File: config.mk
export PLATFORM = ihp-sg13g2
export DESIGN_NAME = ebus_lane_arbiter_flat
export DESIGN_NICKNAME = d
export VERILOG_FILES = /design/src/rtl/ebus_lane_arbiter_if.sv /design/src/rtl/ebus_lane_arbiter.sv /design/src/flat_wrapper.sv
export SDC_FILE = /design/constraint.sdc
export NUM_CORES = 1
export LEC_CHECK = 0
export BUFFER_PORTS_ARGS = -buffer_cell sg13g2_buf_2
export CAP_MARGIN = 20
export CORE_AREA = 25 25 480 483
export CTS_CLUSTER_SIZE = 5
export DETAILED_ROUTE_END_ITERATION = 8
export DIE_AREA = 0 0 505 508
export GPL_ROUTABILITY_DRIVEN = 0
export PLACE_DENSITY = 0.43
export SETUP_SLACK_MARGIN = 0.3
export SYNTH_ARGS = -nofsm -noshare
export SYNTH_HDL_FRONTEND = slang
export SYNTH_SLANG_ARGS = --single-unit
export TNS_END_PERCENT = 1
File: constraint.sdc
create_clock -name clk -period 2.9 [get_ports clk]
set_clock_uncertainty 0.05 [all_clocks]
set_input_delay 0.58 -clock clk [delete_from_list [all_inputs] [get_ports clk]]
set_output_delay 0.58 -clock clk [all_outputs]
set_load 0.01 [all_outputs]
File: src/rtl/ebus_lane_arbiter_if.sv
// EBUS driver/merger bundle: driver claims and data in, merged bus and diagnostics out.
// master = the driver side, slave = the arbiter.
interface ebus_lane_arbiter_if #(
  parameter int NDRV  = 32,
  parameter int WIDTH = 36,
  parameter int LANEW = 6,
  parameter int CNTW  = 16
);
  localparam int NLANES = WIDTH / LANEW;
  localparam int OW     = (NDRV > 1) ? $clog2(NDRV) : 1;

  logic [NDRV-1:0]              drv_driving;
  logic [NDRV-1:0][NLANES-1:0]  drv_lanes;
  logic [NDRV-1:0][WIDTH-1:0]   drv_data;
  logic                         idle_hold;
  logic                         clr_status;

  logic [WIDTH-1:0]             ebus_data;
  logic                         ebus_active;
  logic [NLANES-1:0][OW-1:0]    lane_owner;
  logic                         contend;
  logic [NLANES-1:0]            contend_lanes;
  logic                         handoff_err;
  logic [CNTW-1:0]              contend_cnt;

  modport master (
    output drv_driving, drv_lanes, drv_data, idle_hold, clr_status,
    input  ebus_data, ebus_active, lane_owner, contend, contend_lanes, handoff_err, contend_cnt
  );

  modport slave (
    input  drv_driving, drv_lanes, drv_data, idle_hold, clr_status,
    output ebus_data, ebus_active, lane_owner, contend, contend_lanes, handoff_err, contend_cnt
  );
endinterface

File: src/rtl/ebus_lane_arbiter.sv
// Per-lane priority merger for the EBUS: lowest-index claimant wins each lane, output registered,
// with sticky contention / handoff diagnostics. Lane L occupies vector bits [L*LANEW +: LANEW].
module ebus_lane_arbiter #(
  parameter int NDRV  = 32,
  parameter int WIDTH = 36,
  parameter int LANEW = 6,
  parameter int CNTW  = 16
) (
  input logic                 clk,
  input logic                 reset_l,
  ebus_lane_arbiter_if.slave  bus
);
  localparam int NLANES = WIDTH / LANEW;
  localparam int OW     = (NDRV > 1) ? $clog2(NDRV) : 1;
  localparam int VW     = NLANES * (OW + 1);

  generate
    if (WIDTH % LANEW != 0) begin : g_bad_width
      $error("ebus_lane_arbiter: WIDTH must be a multiple of LANEW");
    end
  endgenerate

  typedef enum logic [1:0] {IDLE, OWNED, HANDOFF} state_t;

  logic [NLANES-1:0]          lane_hit;
  logic [NLANES-1:0]          lane_con;
  logic [NLANES-1:0][OW-1:0]  owner;
  logic [WIDTH-1:0]           data_nxt;

  generate
    for (genvar l = 0; l < NLANES; l++) begin : g_lane
      logic [NDRV-1:0]  clm;
      logic [OW-1:0]    win;
      logic [LANEW-1:0] sel;

      always_comb begin
        clm = '0;
        for (int i = 0; i < NDRV; i++) clm[i] = bus.drv_driving[i] & bus.drv_lanes[i][l];
      end

      // Scan from the bottom of the priority order so the lowest index overwrites last.
      always_comb begin
        win = '0;
        sel = '0;
        for (int i = NDRV - 1; i >= 0; i--) begin
          if (clm[i]) begin
            win = OW'(i);
            sel = bus.drv_data[i][l*LANEW +: LANEW];
          end
        end
      end

      assign lane_hit[l] = |clm;
      assign lane_con[l] = |(clm & (clm - NDRV'(1)));
      assign owner[l]    = win;
      assign data_nxt[l*LANEW +: LANEW] = lane_hit[l] ? sel :
                                          (bus.idle_hold ? bus.ebus_data[l*LANEW +: LANEW] : '0);
    end
  endgenerate

  // Owner vector: claimed mask plus per-lane winner (winner is 0 on unclaimed lanes).
  logic [VW-1:0] ovec, ovec_q;
  assign ovec = {lane_hit, owner};

  logic   any_claim, any_con;
  assign any_claim = |lane_hit;
  assign any_con   = |lane_con;

  state_t state, state_nxt;
  logic   herr_set, latch;

  always_comb begin
    state_nxt = state;
    herr_set  = 1'b0;
    latch     = 1'b0;
    case (state)
      IDLE: begin
        if (any_claim) begin
          state_nxt = OWNED;
          latch     = 1'b1;
        end
      end
      OWNED, HANDOFF: begin
        if (!any_claim) begin
          state_nxt = IDLE;
        end else if (ovec != ovec_q) begin
          state_nxt = HANDOFF;
          herr_set  = 1'b1;
          latch     = 1'b1;
        end else begin
          state_nxt = OWNED;
        end
      end
      default: state_nxt = IDLE;
    endcase
  end

  always_ff @(posedge clk) begin
    if (!reset_l) begin
      state             <= IDLE;
      ovec_q            <= '0;
      bus.ebus_data     <= '0;
      bus.ebus_active   <= 1'b0;
      bus.lane_owner    <= '0;
      bus.contend       <= 1'b0;
      bus.contend_lanes <= '0;
      bus.handoff_err   <= 1'b0;
      bus.contend_cnt   <= '0;
    end else begin
      state           <= state_nxt;
      if (latch) ovec_q <= ovec;
      bus.ebus_data   <= data_nxt;
      bus.ebus_active <= any_claim;
      bus.lane_owner  <= owner;
      // A clear in the same cycle as a new event leaves just that event recorded.
      if (bus.clr_status) begin
        bus.contend       <= any_con;
        bus.contend_lanes <= lane_con;
        bus.handoff_err   <= herr_set;
        bus.contend_cnt   <= CNTW'(any_con);
      end else begin
        bus.contend       <= bus.contend | any_con;
        bus.contend_lanes <= bus.contend_lanes | lane_con;
        bus.handoff_err   <= bus.handoff_err | herr_set;
        if (any_con && (bus.contend_cnt != {CNTW{1'b1}}))
          bus.contend_cnt <= bus.contend_cnt + CNTW'(1);
      end
    end
  end
endmodule

File: src/flat_wrapper.sv
// flat-port wrapper written by rule: the top's interface ports become plain ports
module ebus_lane_arbiter_flat 
#(
  parameter int NDRV  = 32,
  parameter int WIDTH = 36,
  parameter int LANEW = 6,
  parameter int CNTW  = 16
)
  (clk, reset_l, bus_drv_driving, bus_drv_lanes, bus_drv_data, bus_idle_hold, bus_clr_status, bus_ebus_data, bus_ebus_active, bus_lane_owner, bus_contend, bus_contend_lanes, bus_handoff_err, bus_contend_cnt);
  ebus_lane_arbiter_if #(.NDRV(NDRV), .WIDTH(WIDTH), .LANEW(LANEW), .CNTW(CNTW)) bus_i ();
  input logic clk;
  input logic reset_l;
  input wire logic [$bits(bus_i.drv_driving)-1:0] bus_drv_driving;
  input wire logic [$bits(bus_i.drv_lanes)-1:0] bus_drv_lanes;
  input wire logic [$bits(bus_i.drv_data)-1:0] bus_drv_data;
  input wire logic [$bits(bus_i.idle_hold)-1:0] bus_idle_hold;
  input wire logic [$bits(bus_i.clr_status)-1:0] bus_clr_status;
  output wire logic [$bits(bus_i.ebus_data)-1:0] bus_ebus_data;
  output wire logic [$bits(bus_i.ebus_active)-1:0] bus_ebus_active;
  output wire logic [$bits(bus_i.lane_owner)-1:0] bus_lane_owner;
  output wire logic [$bits(bus_i.contend)-1:0] bus_contend;
  output wire logic [$bits(bus_i.contend_lanes)-1:0] bus_contend_lanes;
  output wire logic [$bits(bus_i.handoff_err)-1:0] bus_handoff_err;
  output wire logic [$bits(bus_i.contend_cnt)-1:0] bus_contend_cnt;
  assign bus_i.drv_driving = bus_drv_driving;
  assign bus_i.drv_lanes = bus_drv_lanes;
  assign bus_i.drv_data = bus_drv_data;
  assign bus_i.idle_hold = bus_idle_hold;
  assign bus_i.clr_status = bus_clr_status;
  assign bus_ebus_data = bus_i.ebus_data;
  assign bus_ebus_active = bus_i.ebus_active;
  assign bus_lane_owner = bus_i.lane_owner;
  assign bus_contend = bus_i.contend;
  assign bus_contend_lanes = bus_i.contend_lanes;
  assign bus_handoff_err = bus_i.handoff_err;
  assign bus_contend_cnt = bus_i.contend_cnt;
  ebus_lane_arbiter #(.NDRV(NDRV), .WIDTH(WIDTH), .LANEW(LANEW), .CNTW(CNTW)) u_core (.clk(clk), .reset_l(reset_l), .bus(bus_i));
endmodule
## Word-level counts from Yosys, hierarchy flattened

Cells that the tools add are included.
W data, S select, Z words.

| word-level totals | value |
|---|---|
| input bits | 1380 |
| memory bits (read-only) | 0 |
| register bits | 129 |
| logic and storage cells | 664 |
| bits in writable memories | 0 |
| bits in latches | 0 |
| output and inout port bits | 91 |
| memories | 0 |

| cells by class | value |
|---|---|
| muxes and demuxes | 405 |
| equal/unequal tests | 11 |
| add/sub/neg operators | 7 |
| magnitude comparators | 0 |
| div/mod/pow operators | 0 |
| $mul | 0 |
| bitwise operators | 202 |
| shifts and indexed selects | 0 |
| reduce and logical (&&, ||, !) cells | 19 |

Operators by type and width:

| cell | count |
|---|---|
| $mux W6 | 200 |
| $mux W5 | 192 |
| $reduce_or A192 Y1 | 2 |
| $reduce_or A32 Y1 | 12 |
| $and A1 B1 Y1 | 192 |
| $and A32 B32 Y32 | 6 |
| $sub A32 B1 Y32 const B | 6 |
| $ne A36 B36 Y1 | 1 |
| $add A16 B1 Y16 const B | 1 |
| $ne A16 B16 Y1 const B | 1 |
| $ne A2 B1 Y1 const B | 7 |
| $mux W1 | 8 |
| $mux W2 | 3 |
| $or A6 B6 Y6 | 1 |
| $pmux W2 S2 | 1 |
| $reduce_or A2 Y1 | 2 |
| $eq A2 B1 Y1 const B | 1 |
| $eq A2 B2 Y1 const B | 1 |
| $logic_not A2 Y1 | 1 |
| $or A1 B1 Y1 | 2 |
| $pmux W1 S2 | 1 |
| $reduce_bool A2 Y1 | 1 |
| $logic_and A1 B1 Y1 | 1 |
| $not A1 Y1 | 1 |

## Longest topological paths before layout

Gate-level depths: netlist of run 1.

| logic depth | value |
|---|---|
| depth after elaboration | 39 |
| mapped depth | 19 |
| mapped depth without buffers | 11 |

## Least setup slack after synthesis of run 1

Ideal clock, no wire load.

| timing path | value |
|---|---|
| path kind | input port to flip-flop |
| from | input port bus_drv_driving[3] |
| to | register u_core.ovec_q[21] |
| setup time | 0.122 ns |
| path slack | 0.103 ns |
| required time | 2.728 ns |
| stages on the path | 18 |
| path buffers | 7 |
| data arrival time | 2.625 ns |
| cell sequence | buf_4 > buf_16 > a22oi_1 > buf_8 > nand4_1 > nor4_2 > xnor2_1 > nor3_1 > nand4_1 > nor4_1 > and4_1 > buf_8 > a21oi_2 > buf_8 > o21ai_1 > buf_2 > buf_8 > mux2_1 |

| on the way | value |
|---|---|
| longest elaborated chain between the ends | 9 |
| elaborated cells on any way between the ends | 42 |
| classes of those cells | 1 x eq/ne; 28 x mux; 6 x bitwise; 7 x reduce/logical |

RTL lines:

| element | RTL line | RTL |
|---|---|---|
| start: declaration | flat_wrapper.sv:13 | `input wire logic [$bits(bus_i.drv_driving)-1:0] bus_drv_driving;` |
| $and A1 B1 Y1 | ebus_lane_arbiter.sv:38 | `for (int i = 0; i < NDRV; i++) clm[i] = bus.drv_driving[i] & bus.drv_lanes[i][l];` |
| $mux W5 (4 in series) | ebus_lane_arbiter.sv:46 | `if (clm[i]) begin` |
| $ne A36 B36 Y1 | ebus_lane_arbiter.sv:86 | `end else if (ovec != ovec_q) begin` |
| $mux W1 | ebus_lane_arbiter.sv:86 |  |
| $mux W1 | ebus_lane_arbiter.sv:84 | `if (!any_claim) begin` |
| $pmux W1 S2 | ebus_lane_arbiter.sv:76 | `case (state)` |
| end signal: assignment | ebus_lane_arbiter.sv:111 | `if (latch) ovec_q <= ovec;` |
| end: declaration | ebus_lane_arbiter.sv:62 | `logic [VW-1:0] ovec, ovec_q;` |

Parallel ways exist; a longest one is shown, timed or not.
A chain may end at the register's enable or synchronous reset.

## Worst setup path after layout of run 1

| timing path | value |
|---|---|
| from | input port bus_drv_driving[23] |
| to | register u_core.ovec_q[10] |

| on the way | value |
|---|---|
| longest elaborated chain between the ends | 29 |
| elaborated cells on any way between the ends | 162 |
| classes of those cells | 1 x eq/ne; 148 x mux; 6 x bitwise; 7 x reduce/logical |

RTL lines:

| element | RTL line |
|---|---|
| $and A1 B1 Y1 | ebus_lane_arbiter.sv:38 |
| $mux W5 (24 in series) | ebus_lane_arbiter.sv:46 |
| $ne A36 B36 Y1 | ebus_lane_arbiter.sv:86 |
| $mux W1 | ebus_lane_arbiter.sv:86 |
| $mux W1 | ebus_lane_arbiter.sv:84 |
| $pmux W1 S2 | ebus_lane_arbiter.sv:76 |

Parallel ways exist; a longest one is shown, timed or not.

==> run summary, run 1 <==
status = complete, but fails checks
failing checks = max-fanout violations, negative setup slack
fin crit period = 3090 ps
relative slew slack = 75.9%
pins over their fanout limit = 1
io pins = 1,471
htree depth = 5
Main synth FF type = dfrbpq_1
Placement Rows = 120
Final Max Slew Viols = 0
Crit Path Class = in2reg
Vert. Die Dim = 508 um
Initial Utilization = 20.8%
post-place setup slack = -1140 ps
sequential-to-total area share from yosys stat = 14.7%
Cell variety after synth = 37
post-synthesis cell count = 3,965
Num CTS Buffers = 49
Power Density = 153 mW/mm^2
Hold Path Stages = 2
RSZ-0062 raised after global routing = yes
Worst Reg-to-Reg Cells = 15
DR WL/cell = 58.1 um
most frequent cells in the layout = buf_2 (1,595), buf_1 (884), o21ai_1 (547)
Max Root-Sink Buffers = 3
largest net degree at the start of global routing = 17
Clock transition at path regs = 20 ps
Critical Path RT = 3030 ps
HPWL Detailed = 334,000 um
Max VDD drop = 12,300 uV
setup ws final = -188 ps
critical path's slowest cell = a221oi_1
gr ovfl total = 0
total power = 9.94 mW
CP Launch Type = primary input
Remaining DRCs = 0
number of global-route vias before repair = 40,786
post-route ant nets = 0
Synth Register Bits = 129
Worst setup EP type = register
Area Growth Syn to Fin = 51.7%
ratio of cells with drive above 1 in the final layout = 29.8%
gr usage total = 17.5%
Synthesis Warnings = 1
Clk Latency, worst-skew pair = 310 ps
antenna violations before repair = 56
vias = 41,928
Hold WC Path Type = reg2reg
tap cells = 0
Avg Inst Size Synth = 10.8 um^2
vias per cell = 6.71
clock tree root driver cell = buf_16
CORE AREA = 0.206 mm^2
max incr delay on CP = 280 ps
# Max-Cap Violations = 0
fmax = 324 MHz
Port Buffer Count = 1,470
Final Setup Violations = 48
crit-path cells = buf_2 > buf_4 > and2_1 > nor3_2 > o21ai_1 > a221oi_1 > mux2_2 > nor4_2 > and4_1 > and4_2 > a21oi_2 > o21ai_1 > buf_2 > buf_8 > mux2_1
final hold vios = 0
CTS tree = done
die area = 0.257 mm^2
first-pass GRT wire length = 453,000 um
Mapped Area = 0.0429 mm^2
Pleak = 9030 nW
commonest non-fill, non-tap cell in the layout = buf_2
die extent in x = 505 um
final hold slack = 250 ps
Tightest Pin Transition = 604 ps
Crit path arrival time = 3210 ps
Nets = 7,611
Hold-fix buffers, CTS = 0
filler instances = 14,986
total wire length = 363,000 um
DRT Pass-1 Iters = 5
DR iter-0 viols = 4,590
clk sinks = 129
critical path peak fanout = 7
period utilization = 106%
-- synth_stat cells (55+ instances only) --
cell | number | area (um^2)
buf_4 | 57 | 827
buf_1 | 298 | 2160
o21ai_1 | 547 | 4960
inv_1 | 168 | 914
a21o_1 | 55 | 699
nor4_1 | 71 | 773
a22oi_1 | 232 | 2520
nor2_1 | 363 | 2630
nand2b_1 | 65 | 590
nand3_1 | 127 | 1150
and2_1 | 215 | 1950
nand4_1 | 128 | 1390
buf_2 | 140 | 1270
nand2_1 | 416 | 3020
dfrbpq_1 | 129 | 6320
a21oi_1 | 277 | 2510
nor3_1 | 129 | 1170
a221oi_1 | 281 | 4080
-- per-stage QoR --
stage	instances	setup TNS [ps]	area, um^2	util, %
6_report	6246	-5290	65100	31.6
5_1_grt	6242	-8650	65000	31.5
4_1_cts	6230	-2350	64800	31.4
3_5_place_dp	6168	-51720	61600	29.9
3_3_place_gp	6168	-51070	61600	29.9
2_1_floorplan	4093	0	43900	-
-- cell families (layout without fill, tap and decap cells) --
family | count (synthesis) | in the layout | share of synthesized area (%)
multiplexers | 28 | 28 | 1.18
AO/OA/AOI/OAI | 1393 | 1393 | 34.5
XOR/XNOR | 23 | 23 | 0.779
other | 1 | 145 | 0.0169
flip-flops | 129 | 129 | 14.7
AND/OR/NAND/NOR | 1694 | 1694 | 34.7
buffers and inverters | 697 | 2834 | 14.1
-- worst paths after layout --
kind / start / slack [ps] / end
worst max-delay path: bus_drv_driving[23] / -190 / u_core.ovec_q[10]
worst min-delay path: u_core.ovec_q[0] / 250 / u_core.ovec_q[0]
worst max register to register: u_core.ovec_q[17] / 650 / u_core.ovec_q[10]
worst min register to register: u_core.ovec_q[0] / 250 / u_core.ovec_q[0]
-- registers in the layout, indices dropped and copies added, names as in the netlist --
| register | cells |
|---|---|
| u_core.bus.contend_lanes | 6 |
| u_core.bus.lane_owner | 30 |
| u_core.bus.ebus_data | 36 |
| u_core.state | 2 |
| u_core.ovec_q | 36 |
| u_core.bus.contend_cnt | 16 |
| u_core.bus.handoff_err | 1 |
| u_core.bus.ebus_active | 1 |
| u_core.bus.contend | 1 |
-- final cells by class --
type | instances | area [um^2] | share of cell area [%]
inverter | 169 | 922 | 1.42
clock buffer | 49 | 2220 | 3.42
timing repair buffer | 2615 | 23900 | 36.7
clock inverter | 1 | 5.44 | 0.00837
tie | 129 | 936 | 1.44
multi-input combinational | 3138 | 30700 | 47.2
sequential | 129 | 6320 | 9.71
antenna | 16 | 87.1 | 0.134
-- what timing repair did --
item	4_1_cts	5_1_grt
pin swaps	38	23
endpoints found under the setup margin	63	69
resized for setup	126	31
setup buffers	12	0
-- where the power goes --
| group | switching [mW] | total [mW] | internal, mW |
|---|---|---|---|
| combinational | 2.32 | 3.89 | 1.57 |
| clock | 0.980 | 3.44 | 2.45 |
| sequential | 0.0590 | 2.61 | 2.56 |
| total | 3.36 | 9.94 | 6.58 |
-- per-layer routing --
metal,GRT usage (%),wire length (um)
Metal2,35.2,150000
Metal3,33.2,189000
Metal4,0.753,19600
Metal5,0.620,3660
-- worst max-delay path, delay by kind of cell --
family / cells / cell delay, ps
AND/OR/NAND/NOR: 5 / 970
AO/OA/AOI/OAI: 4 / 740
buffers and inverters: 4 / 480
multiplexers: 2 / 430
(Power assumes the default switching activity.)
==> inputs of run 2 (changes only) <==
Settings changed: CORE_AREA 25 25 480 483 to 25 25 483 486, CTS_CLUSTER_DIAMETER set to 80, DIE_AREA 0 0 505 508 to 0 0 508 511, PLACE_DENSITY 0.43 to 0.41, SKIP_CTS_REPAIR_TIMING set to 1.
Clock period 2.9 ns to 3.4 ns, I/O delays scaled along.
==> run 2 against run 1 <==
Sequential power shrank 15%; register-to-register slack gained 460 ps; routed wire length is 2.3% lower; die area up 1.2%; power fell by 17%; critical path type unchanged; largest power group unchanged; the flow finishes with violations (max-fanout violations); combinational power fell by 20%; non-clock buffer count shrank 471; critical endpoint is now u_core.ovec_q[25]; clock power fell by 15%; setup slack improved by 480 ps.
==> run summary, run 2 (synthesis results as in run 1) <==
Area Growth Syn to Fin = 42.3% (was 51.7%)
relative slew slack = 78.3% (was 75.9%)
post-place setup slack = -237 ps (was -1140 ps)
DR iter-0 viols = 3,717 (was 4,590)
Port Buffer Count = 1,470 (unchanged)
DR WL/cell = 61.4 um (was 58.1 um)
combinational power share = 37.6% (was 39.1%)
number of global-route vias before repair = 39,021 (was 40,786)
vias = 39,681 (was 41,928)
crit-path cells = buf_2 > buf_8 > a22oi_1 > buf_1 > a21oi_1 > nor4_1 > o21ai_1 > nor4_1 > nand4_1 > nor4_2 > buf_2 > and4_2 > a21oi_2 > o21ai_1 > buf_4 > mux2_1 (was buf_2 > buf_4 > and2_1 > nor3_2 > o21ai_1 > a221oi_1 > mux2_2 > nor4_2 > and4_1 > and4_2 > a21oi_2 > o21ai_1 > buf_2 > buf_8 > mux2_1)
most frequent cells in the layout = buf_2 (1,553), o21ai_1 (547), buf_1 (479) (was buf_2 (1,595), buf_1 (884), o21ai_1 (547))
first-pass GRT wire length = 439,000 um (was 453,000 um)
biggest regs = u_core.bus.ebus_data (36), u_core.ovec_q (36), u_core.bus.lane_owner (30) (unchanged)
fin crit period = 3110 ps
internal power = 5.46 mW (was 6.58 mW)
critical path's slowest cell = buf_1 (was a221oi_1)
final hold vios = 0 (unchanged)
Clk Latency, worst-skew pair = 320 ps (was 310 ps)
Clk pwr share = 35.3% (was 34.6%)
die area = 0.260 mm^2 (was 0.257 mm^2)
Crit Path Class = in2reg (unchanged)
Pleak = 9420 nW (was 9030 nW)
DRT Pass-1 Iters = 5 (unchanged)
gr usage total = 16.9% (was 17.5%)
Nets = 7,140 (was 7,611)
final instance area = 0.0610 mm^2 (was 0.0651 mm^2)
# Max-Cap Violations = 0 (unchanged)
final hold slack = 244 ps (was 250 ps)
Multi-input gate area = 0.0307 mm^2 (about the same)
status = complete, but fails checks (unchanged)
Critical Path RT = 3550 ps (was 3030 ps)
Worst setup EP type = register (unchanged)
Final Max Slew Viols = 0 (unchanged)
Switching Fraction = 33.6% (was 33.8%)
Hold WC Path Type = reg2reg (unchanged)
Seq pwr share = 27.1% (was 26.3%)
Final Util = 29.2% (was 31.6%)
Vert. Die Dim = 511 um (was 508 um)
post-route ant nets = 0 (unchanged)
Placement Rows = 121 (was 120)
RSZ-0062 raised after global routing = yes (unchanged)
Hold Path Stages = 2 (unchanged)
Clock transition at path regs = 20 ps (about the same)
RR Startpoint = u_core.ovec_q[16] (was u_core.ovec_q[17])
htree depth = 5 (unchanged)
R2R setup slack = 1110 ps (was 650 ps)
Tightest Pin Transition = 544 ps (was 604 ps)
Crit path arrival time = 3260 ps (was 3210 ps)
Max Root-Sink Buffers = 3 (unchanged)
Sw Pwr = 2.77 mW (was 3.36 mW)
total wire length = 355,000 um (was 363,000 um)
Num CTS Buffers = 49 (unchanged)
vias per cell = 6.87 (was 6.71)
die extent in x = 508 um (was 505 um)
tap cells = 0 (unchanged)
Worst Reg-to-Reg Cells = 14 (was 15)
antenna violations before repair = 54 (was 56)
clock tree root driver cell = buf_16 (unchanged)
Initial Utilization = 20.5% (was 20.8%)
clk sinks = 129 (unchanged)
Crit Reg-Reg Endpoint = u_core.ovec_q[25] (was u_core.ovec_q[10])
ratio of cells with drive above 1 in the final layout = 31.2% (was 29.8%)
Hold Path Sink = u_core.bus.ebus_data[20] (was u_core.ovec_q[0])
Remaining DRCs = 0 (unchanged)
Finished Layout Cells = 5,778 (was 6,246)
fmax = 322 MHz
Final Setup Violations = 0 (was 48)
register area = 0.00632 mm^2 (unchanged)
Max VDD drop = 6970 uV (was 12,300 uV)
min-delay src = u_core.bus.ebus_data[20] (was u_core.ovec_q[0])
placed cell count = 5,657 (was 6,168)
largest net degree at the start of global routing = 17 (unchanged)
pins over their fanout limit = 2 (was 1)
max incr delay on CP = 300 ps (was 280 ps)
CP Launch Type = primary input (unchanged)
filler instances = 15,403 (was 14,986)
Power Density = 135 mW/mm^2 (was 153 mW/mm^2)
commonest non-fill, non-tap cell in the layout = buf_2 (unchanged)
critical path peak fanout = 8 (was 7)
failing checks = max-fanout violations (was max-fanout violations, negative setup slack)
HPWL Detailed = 324,000 um (was 334,000 um)
CORE AREA = 0.209 mm^2 (was 0.206 mm^2)
Area after DPL = 0.0576 mm^2 (was 0.0616 mm^2)
io pins = 1,471 (unchanged)
CTS tree = done (unchanged)
setup ws final = 291 ps (was -188 ps)
period utilization = 91.4%
gr ovfl total = 0 (unchanged)
==> run 2: worst max-delay path by stage <==
stage | cells past startpoint | from | endpoint | slack [ps]
after floorplan | 18 | bus_drv_driving[3] | u_core.ovec_q[21] | 500
after global placement | 17 | bus_drv_driving[7] | u_core.ovec_q[15] | -210
after detailed placement | 16 | bus_drv_driving[20] | u_core.ovec_q[20] | -240
after CTS | 16 | bus_drv_driving[20] | u_core.ovec_q[20] | 110
after global routing | 18 | bus_drv_driving[7] | u_core.ovec_q[20] | 250
final | 16 | bus_drv_driving[2] | u_core.ovec_q[25] | 290
==> run 2: power by group through the flow <==
| stage | clock network [mW] | logic [mW] | registers, mW |
|---|---|---|---|
| floorplan | 0 | 1.38 | 2.23 |
| global placement | 0 | 2.94 | 2.24 |
| CTS | 2.91 | 2.96 | 2.23 |
| finish | 2.91 | 3.10 | 2.23 |
| detailed placement | 0 | 2.95 | 2.24 |
| global route | 3.00 | 3.31 | 2.24 |
==> run 2: cell type report <==
| type | instances | area share, % |
|---|---|---|
| tie | 129 | 1.53 |
| antenna | 19 | 0.169 |
| timing repair buffer | 2144 | 32.4 |
| clock buffer | 49 | 3.64 |
| sequential | 129 | 10.4 |
| multi-input combinational | 3138 | 50.3 |
| inverter | 169 | 1.51 |
| clock inverter | 1 | 0.00892 |
==> run 2: layer usage <==
layer   share of wire (%)  vias up  global-route usage (%)  routed length (um)
Metal5               0.82        -                   0.383                2910
Metal4                4.8      183                   0.618               17000
Metal3                 52     2012                    32.2              185000
Metal2                 42    19601                    34.3              150000
Metal1                  -    17885                       -                   -
==> run 2: through the flow <==
stage / total power, mW / setup TNS (ps)
6_report: 8.25 / 0
3_5_place_dp: 5.19 / -9370
4_1_cts: 8.10 / 0
5_1_grt: 8.54 / 0
3_3_place_gp: 5.18 / -8290
2_1_floorplan: 3.62 / 0
==> run 2: critical path: cells and delay by family <==
kind	cells	cell delay [ps]
AOI/OAI and AO/OA	5	730
buffers and inverters	5	780
muxes	1	170
and+or+nand+nor	5	870
